===== src/rtl/plot_sink_if.sv =====
// Pixel stream and framebuffer write port bundle for plot_sink.
// The drawing side (master) drives pixels and control; plot_sink (slave) drives RAM writes and status.
interface plot_sink_if #(
    parameter int COLOUR_W = 3
);
    logic [7:0]          vga_x;
    logic [6:0]          vga_y;
    logic [COLOUR_W-1:0] vga_colour;
    logic                vga_plot;
    logic                clear_start;
    logic                fb_stall;
    logic [14:0]         fb_addr;
    logic [COLOUR_W-1:0] fb_wdata;
    logic                fb_we;
    logic                clear_done;
    logic                busy;
    logic                overflow;
    logic [7:0]          drop_cnt;

    modport master (
        output vga_x, vga_y, vga_colour, vga_plot, clear_start, fb_stall,
        input  fb_addr, fb_wdata, fb_we, clear_done, busy, overflow, drop_cnt
    );

    modport slave (
        input  vga_x, vga_y, vga_colour, vga_plot, clear_start, fb_stall,
        output fb_addr, fb_wdata, fb_we, clear_done, busy, overflow, drop_cnt
    );
endinterface


===== src/rtl/plot_sink.sv =====
// Pixel stream sink: buffers on-screen pixels in a FIFO and writes them to a 160x120
// framebuffer RAM, with a full-screen clear sweep that stalls draining while it runs.
module plot_sink #(
    parameter int FIFO_DEPTH   = 8,
    parameter int COLOUR_W     = 3,
    parameter int CLEAR_COLOUR = 0
) (
    input  logic       clk,
    input  logic       rst,
    plot_sink_if.slave bus
);

    localparam int          AW        = $clog2(FIFO_DEPTH);
    localparam int          EW        = 8 + 7 + COLOUR_W;
    localparam logic [14:0] LAST_ADDR = 15'd19199;

    localparam logic [1:0] S_IDLE  = 2'd0;
    localparam logic [1:0] S_CLEAR = 2'd1;
    localparam logic [1:0] S_DONE  = 2'd2;

    logic [1:0]          r_state;
    logic [14:0]         r_sweep;
    logic [EW-1:0]       r_mem [FIFO_DEPTH];
    logic [AW:0]         r_wr_ptr;
    logic [AW:0]         r_rd_ptr;
    logic [14:0]         r_fb_addr;
    logic [COLOUR_W-1:0] r_fb_wdata;
    logic                r_fb_we;
    logic                r_overflow;
    logic [7:0]          r_drop_cnt;

    logic                w_empty;
    logic                w_full;
    logic                w_in_range;
    logic                w_pop;
    logic                w_push;
    logic                w_reject;
    logic                w_sweep_last;
    logic [EW-1:0]       w_head;
    logic [7:0]          w_head_x;
    logic [6:0]          w_head_y;
    logic [COLOUR_W-1:0] w_head_colour;
    logic [14:0]         w_head_addr;

    // Pointers carry one extra wrap bit so full and empty are distinguishable.
    assign w_empty = (r_wr_ptr == r_rd_ptr);
    assign w_full  = (r_wr_ptr[AW] != r_rd_ptr[AW]) &&
                     (r_wr_ptr[AW-1:0] == r_rd_ptr[AW-1:0]);

    assign w_in_range = (bus.vga_x < 8'd160) && (bus.vga_y < 7'd120);

    // A pending clear_start takes priority over draining; the pop waits until after the sweep.
    assign w_pop    = (r_state == S_IDLE) && !bus.clear_start && !w_empty && !bus.fb_stall;
    assign w_push   = bus.vga_plot && w_in_range && (!w_full || w_pop);
    assign w_reject = bus.vga_plot && w_in_range && w_full && !w_pop;

    assign w_sweep_last = (r_state == S_CLEAR) && !bus.fb_stall && (r_sweep == LAST_ADDR);

    assign w_head = r_mem[r_rd_ptr[AW-1:0]];
    assign {w_head_x, w_head_y, w_head_colour} = w_head;
    // y*160 + x as y*128 + y*32 + x.
    assign w_head_addr = {1'b0, w_head_y, 7'b0} + {3'b0, w_head_y, 5'b0} + {7'b0, w_head_x};

    // NOTE: the FIFO storage has no reset; the pointers alone define which entries are valid,
    // so clearing the array would only cost reset routing.
    always_ff @(posedge clk) begin
        if (w_push) begin
            r_mem[r_wr_ptr[AW-1:0]] <= {bus.vga_x, bus.vga_y, bus.vga_colour};
        end
    end

    // NOTE: every clocked register uses non-blocking assignment so all updates in this edge
    // see the pre-edge values, regardless of statement order or block order.
    always_ff @(posedge clk or posedge rst) begin
        if (rst) begin
            r_wr_ptr <= '0;
            r_rd_ptr <= '0;
        end else begin
            if (w_push) r_wr_ptr <= r_wr_ptr + (AW+1)'(1);
            if (w_pop)  r_rd_ptr <= r_rd_ptr + (AW+1)'(1);
        end
    end

    always_ff @(posedge clk or posedge rst) begin
        if (rst) begin
            r_state    <= S_IDLE;
            r_sweep    <= '0;
            r_fb_addr  <= '0;
            r_fb_wdata <= '0;
            r_fb_we    <= 1'b0;
        end else begin
            case (r_state)
                S_IDLE: begin
                    if (bus.clear_start) begin
                        r_state <= S_CLEAR;
                        r_sweep <= '0;
                        r_fb_we <= 1'b0;
                    end else if (w_pop) begin
                        r_fb_addr  <= w_head_addr;
                        r_fb_wdata <= w_head_colour;
                        r_fb_we    <= 1'b1;
                    end else begin
                        r_fb_we <= 1'b0;
                    end
                end
                S_CLEAR: begin
                    if (!bus.fb_stall) begin
                        r_fb_addr  <= r_sweep;
                        r_fb_wdata <= COLOUR_W'(CLEAR_COLOUR);
                        r_fb_we    <= 1'b1;
                        r_sweep    <= r_sweep + 15'd1;
                        if (w_sweep_last) r_state <= S_DONE;
                    end else begin
                        r_fb_we <= 1'b0;
                    end
                end
                S_DONE: begin
                    r_fb_we <= 1'b0;
                    r_state <= S_IDLE;
                end
                default: begin
                    r_fb_we <= 1'b0;
                    r_state <= S_IDLE;
                end
            endcase
        end
    end

    // Overflow is cleared as the sweep completes so it already reads 0 while clear_done is high.
    always_ff @(posedge clk or posedge rst) begin
        if (rst) begin
            r_overflow <= 1'b0;
        end else if (w_sweep_last || (r_state == S_DONE)) begin
            r_overflow <= 1'b0;
        end else if (w_reject) begin
            r_overflow <= 1'b1;
        end
    end

    always_ff @(posedge clk or posedge rst) begin
        if (rst) begin
            r_drop_cnt <= '0;
        end else if (bus.vga_plot && !w_in_range && (r_drop_cnt != 8'hFF)) begin
            r_drop_cnt <= r_drop_cnt + 8'd1;
        end
    end

    assign bus.fb_addr    = r_fb_addr;
    assign bus.fb_wdata   = r_fb_wdata;
    assign bus.fb_we      = r_fb_we;
    assign bus.clear_done = (r_state == S_DONE);
    assign bus.busy       = (r_state != S_IDLE) || !w_empty;
    assign bus.overflow   = r_overflow;
    assign bus.drop_cnt   = r_drop_cnt;

endmodule


===== src/flat_wrapper.sv =====
// flat-port wrapper written by rule: the top's interface ports become plain ports
module plot_sink_flat 
#(
    parameter int FIFO_DEPTH   = 8,
    parameter int COLOUR_W     = 3,
    parameter int CLEAR_COLOUR = 0
)
  (clk, rst, bus_vga_x, bus_vga_y, bus_vga_colour, bus_vga_plot, bus_clear_start, bus_fb_stall, bus_fb_addr, bus_fb_wdata, bus_fb_we, bus_clear_done, bus_busy, bus_overflow, bus_drop_cnt);
  plot_sink_if #(.COLOUR_W(COLOUR_W)) bus_i ();
  input  logic clk;
  input  logic rst;
  input wire logic [$bits(bus_i.vga_x)-1:0] bus_vga_x;
  input wire logic [$bits(bus_i.vga_y)-1:0] bus_vga_y;
  input wire logic [$bits(bus_i.vga_colour)-1:0] bus_vga_colour;
  input wire logic [$bits(bus_i.vga_plot)-1:0] bus_vga_plot;
  input wire logic [$bits(bus_i.clear_start)-1:0] bus_clear_start;
  input wire logic [$bits(bus_i.fb_stall)-1:0] bus_fb_stall;
  output wire logic [$bits(bus_i.fb_addr)-1:0] bus_fb_addr;
  output wire logic [$bits(bus_i.fb_wdata)-1:0] bus_fb_wdata;
  output wire logic [$bits(bus_i.fb_we)-1:0] bus_fb_we;
  output wire logic [$bits(bus_i.clear_done)-1:0] bus_clear_done;
  output wire logic [$bits(bus_i.busy)-1:0] bus_busy;
  output wire logic [$bits(bus_i.overflow)-1:0] bus_overflow;
  output wire logic [$bits(bus_i.drop_cnt)-1:0] bus_drop_cnt;
  assign bus_i.vga_x = bus_vga_x;
  assign bus_i.vga_y = bus_vga_y;
  assign bus_i.vga_colour = bus_vga_colour;
  assign bus_i.vga_plot = bus_vga_plot;
  assign bus_i.clear_start = bus_clear_start;
  assign bus_i.fb_stall = bus_fb_stall;
  assign bus_fb_addr = bus_i.fb_addr;
  assign bus_fb_wdata = bus_i.fb_wdata;
  assign bus_fb_we = bus_i.fb_we;
  assign bus_clear_done = bus_i.clear_done;
  assign bus_busy = bus_i.busy;
  assign bus_overflow = bus_i.overflow;
  assign bus_drop_cnt = bus_i.drop_cnt;
  plot_sink #(.FIFO_DEPTH(FIFO_DEPTH), .COLOUR_W(COLOUR_W), .CLEAR_COLOUR(CLEAR_COLOUR)) u_core (.clk(clk), .rst(rst), .bus(bus_i));
endmodule

===== config.mk =====
export PLATFORM = ihp-sg13g2
export DESIGN_NAME = plot_sink_flat
export DESIGN_NICKNAME = d
export VERILOG_FILES = /design/src/rtl/plot_sink_if.sv /design/src/rtl/plot_sink.sv /design/src/flat_wrapper.sv
export SDC_FILE = /design/constraint.sdc
export NUM_CORES = 1
export LEC_CHECK = 0
export BUFFER_PORTS_ARGS = -buffer_cell sg13g2_buf_4
export CAP_MARGIN = 20
export CORE_MARGIN = 25
export CORE_UTILIZATION = 50
export DETAILED_ROUTE_END_ITERATION = 6
export PLACE_DENSITY = 0.82
export SLEW_MARGIN = 25
export SYNTH_ARGS = -nofsm -noshare
export SYNTH_HDL_FRONTEND = slang
export SYNTH_SLANG_ARGS = --single-unit
export TNS_END_PERCENT = 50

===== constraint.sdc =====
create_clock -name clk -period 5.74 [get_ports clk]
set_input_delay 0 -clock clk [delete_from_list [all_inputs] [get_ports clk]]
set_output_delay 0 -clock clk [all_outputs]
set_load 0.02 [all_outputs]

==> results.py <==
metrics = {
    "route": {
        "antenna_left": 0,
        "via_per_inst": 6.17,
        "routed-via-count": 6289,
        "drtIter0Drc": 283,
        "wl_per_cell_um": 29.3,
        "dr.pass1.iters": 4,
        "wl_mm": 29.9,
        "route.detailed.drc": 0,
    },
    "sta": {
        "drv_slew": 0,
        "setup_violations": 0,
        "hold_viol_final": 0,
        "rsz0062_at_grt": "no",
        "skew_ns": 0.0154,
        "fin_tns_setup_ns": 0,
        "period_needed_ns": 2.91,
        "fmax_ghz": 0.344,
        "drv_fanout": 1,
        "slew_headroom": 0.759,
        "final.period_utilization": 0.506,
        "tightest_slew_ns": 0.603,
    },
    "status": {
        "status": "complete, but fails checks",
        "violations": "max-fanout violations",
    },
    "floorplanning": {
        "rows": 49,
        "die_x_um": 238,
        "core_um2": 34700,
        "fp.dieArea_um2": 56500,
        "taps": 0,
        "io_pins": 53,
        "chipHeight_um": 238,
        "initial_core_util": 0.508,
    },
    "global_routing": {
        "grt_pass1_vias": 6745,
        "grt_max_degree": 17,
        "grt_antenna_before_repair": 0,
        "grt_first_pass_wirelength_mm": 46.1,
        "grt_usage": 0.0696,
        "grt_overflow": 0,
    },
    "cts": {
        "htree_levels": 5,
        "cts_tree": "done",
        "postCtsSetupBuffers": 0,
        "path_clk_slew_ns": 0.03,
        "cts-resized-gates": 0,
        "cts_sinks": 197,
        "clock_latency_ns": 0.38,
        "root_buffer": "buf_8",
        "postCtsHoldBufs": 23,
        "clk_path_buf_depth": 3,
        "cts_buffers": 49,
    },
    "worst_setup_path": {
        "critPathMaxFanout": 8,
        "reg2reg_to": "u_core.bus.fb_addr[11]$_DFFE_PP0P_",
        "ff2ff_setup_slack_ns": 2.83,
        "worst_ep_required_time_ns": 5.99,
        "worst_r2r_path_depth": 12,
        "start_kind": "flop",
        "r2r-start": "u_core.r_rd_ptr[0]$_DFFE_PP0P_",
        "arrival_ns": 3.16,
        "crit_type": "reg -> reg",
        "critPathCaptureType": "flop",
    },
    "final_layout": {
        "n_antenna_cell": 0,
        "fin_nets": 1040,
        "drive_above_1_share": 0.101,
        "finalInstanceArea_um2": 20900,
        "layout_commonest_cell": "dfrbpq_1",
        "mostFrequentLayoutCells": "dfrbpq_1, mux2_1, tiehi, buf_1, buf_4",
        "syn_to_final_growth_pct": 18.7,
    },
    "logic_synthesis": {
        "yosys_warnings": 1,
        "yosys-top-cells-area": "dfrbpq_1, mux2_1, mux4_1, buf_1, xnor2_1",
        "seq_area_frac_synth": 0.548,
        "synth_top_area_share": 0.548,
        "syn_area_um2": 17600,
        "synth-main-ff-cell": "dfrbpq_1",
        "syn_area_per_cell_um2": 23.1,
        "synth_cells": 764,
        "ys_types": 34,
        "yosys.area.top_type": "dfrbpq_1",
        "ys_ff_latch": 197,
    },
    "hold_path": {
        "hp-start": "bus_vga_y[1]",
        "hp-class": "in -> reg",
        "holdPathStages": 3,
        "worstHoldEndpoint": "u_core.r_mem[4][4]$_DFFE_PP_",
    },
    "job": {
        "cap_viol_max_count": 0,
    },
    "power": {
        "vdd_drop_max_mv": 16.8,
        "p_total_w": 0.00514,
        "p_leak_nw": 1020,
        "p_per_area_nw_per_um2": 246,
    },
    "placement": {
        "place_area_um2": 19000,
        "place.gp.congestion": 0.493,
        "portBuffers": 52,
        "dp_hpwl_mm": 22.1,
    },
}
[power breakdown]
part | switching (W) | internal [W]
logic | 0.000432 | 0.000595
registers | 0.000231 | 0.00263
clock network | 0.000419 | 0.000830
total | 0.00108 | 0.00406
[critical path, cell delays in order, from the launching register on]
cell and delay [ns]:
dfrbpq_1 0.34, buf_1 0.26, buf_1 0.29, buf_1 0.27
mux4_1 0.21, mux2_1 0.14, a21o_1 0.11, nand4_1 0.25
a221oi_1 0.36, or3_1 0.23, a221oi_1 0.12, a21o_1 0.14
nand3_1 0.03
[worst max path at each step]
stage	cells after the start	slack (ns)	startpoint	end
floorplan	13	3.78	u_core.r_rd_ptr[1]$_DFFE_PP0P_	u_core.bus.fb_addr[12]$_DFFE_PP0P_
global placement	12	2.99	u_core.r_rd_ptr[0]$_DFFE_PP0P_	u_core.bus.fb_addr[12]$_DFFE_PP0P_
detailed placement	12	2.89	u_core.r_rd_ptr[0]$_DFFE_PP0P_	u_core.bus.fb_addr[12]$_DFFE_PP0P_
CTS	12	2.84	u_core.r_rd_ptr[0]$_DFFE_PP0P_	u_core.bus.fb_addr[12]$_DFFE_PP0P_
global route	12	2.61	u_core.r_rd_ptr[0]$_DFFE_PP0P_	u_core.bus.fb_addr[11]$_DFFE_PP0P_
finish	12	2.83	u_core.r_rd_ptr[0]$_DFFE_PP0P_	u_core.bus.fb_addr[11]$_DFFE_PP0P_
[cell usage after synthesis, types with 8 or more instances]
| cell type | n |
|---|---|
| nand3_1 | 16 |
| mux2_1 | 155 |
| xor2_1 | 17 |
| nor2_1 | 31 |
| buf_2 | 14 |
| xnor2_1 | 23 |
| nor2b_1 | 9 |
| a21oi_1 | 28 |
| nand2_1 | 43 |
| o21ai_1 | 27 |
| mux4_1 | 36 |
| dfrbpq_1 | 197 |
| buf_1 | 47 |
| nor3_1 | 11 |
| inv_1 | 10 |
| nand2b_1 | 13 |
| a21o_1 | 11 |
| and2_1 | 19 |
| a221oi_1 | 8 |
[flip-flops by register name, summed over array words and instances, names as in the netlist]
register,count
u_core.r_state,2
u_core.r_rd_ptr,4
u_core.bus.fb_we,1
u_core.bus.fb_addr,15
u_core.r_sweep,15
u_core.r_wr_ptr,4
u_core.bus.drop_cnt,8
u_core.bus.fb_wdata,3
u_core.r_mem,144
u_core.bus.overflow,1
[area by class of cell]
cell class	instances	area, um2
multi-input combinational	480	7070
clock buffer	49	1500
inverter	10	54.4
tie	144	1050
timing repair buffer	135	1570
sequential	197	9650
clock inverter	5	27.2
fill	1628	13800
[per-stage QoR]
| stage | hold slack (ns) | instances | worst slack, ns | utilization |
|---|---|---|---|---|
| final | 0.218 | 1020 | 2.83 | 0.603 |
| after detailed placement | 0.222 | 943 | 2.89 | 0.548 |
| after floorplan | 0.158 | 907 | 3.78 | - |
| after global routing | 0.172 | 1020 | 2.61 | 0.603 |
| after CTS | 0.199 | 1020 | 2.84 | 0.603 |
| after global placement | 0.225 | 943 | 2.99 | 0.548 |
[per-layer routing]
layer / up-vias / share of wire / wire, um / track usage
Metal2: 2891 / 0.53 / 15800 / 0.168
Metal3: 132 / 0.45 / 13400 / 0.114
Metal4: 2 / 0.024 / 725 / 0.00196
Metal1: 3264 / - / - / -
Metal5: - / 0.00037 / 11 / 0
[logic make-up after synthesis]
logic type,share of synthesized area
AO/OA/AOI/OAI,0.0465
multiplexers,0.239
XOR/XNOR,0.0330
other,0.000412
AND/OR/NAND/NOR,0.0834
flip-flops,0.548
buffers and inverters,0.0504
No activity file was read; power rests on OpenSTA's default activity.
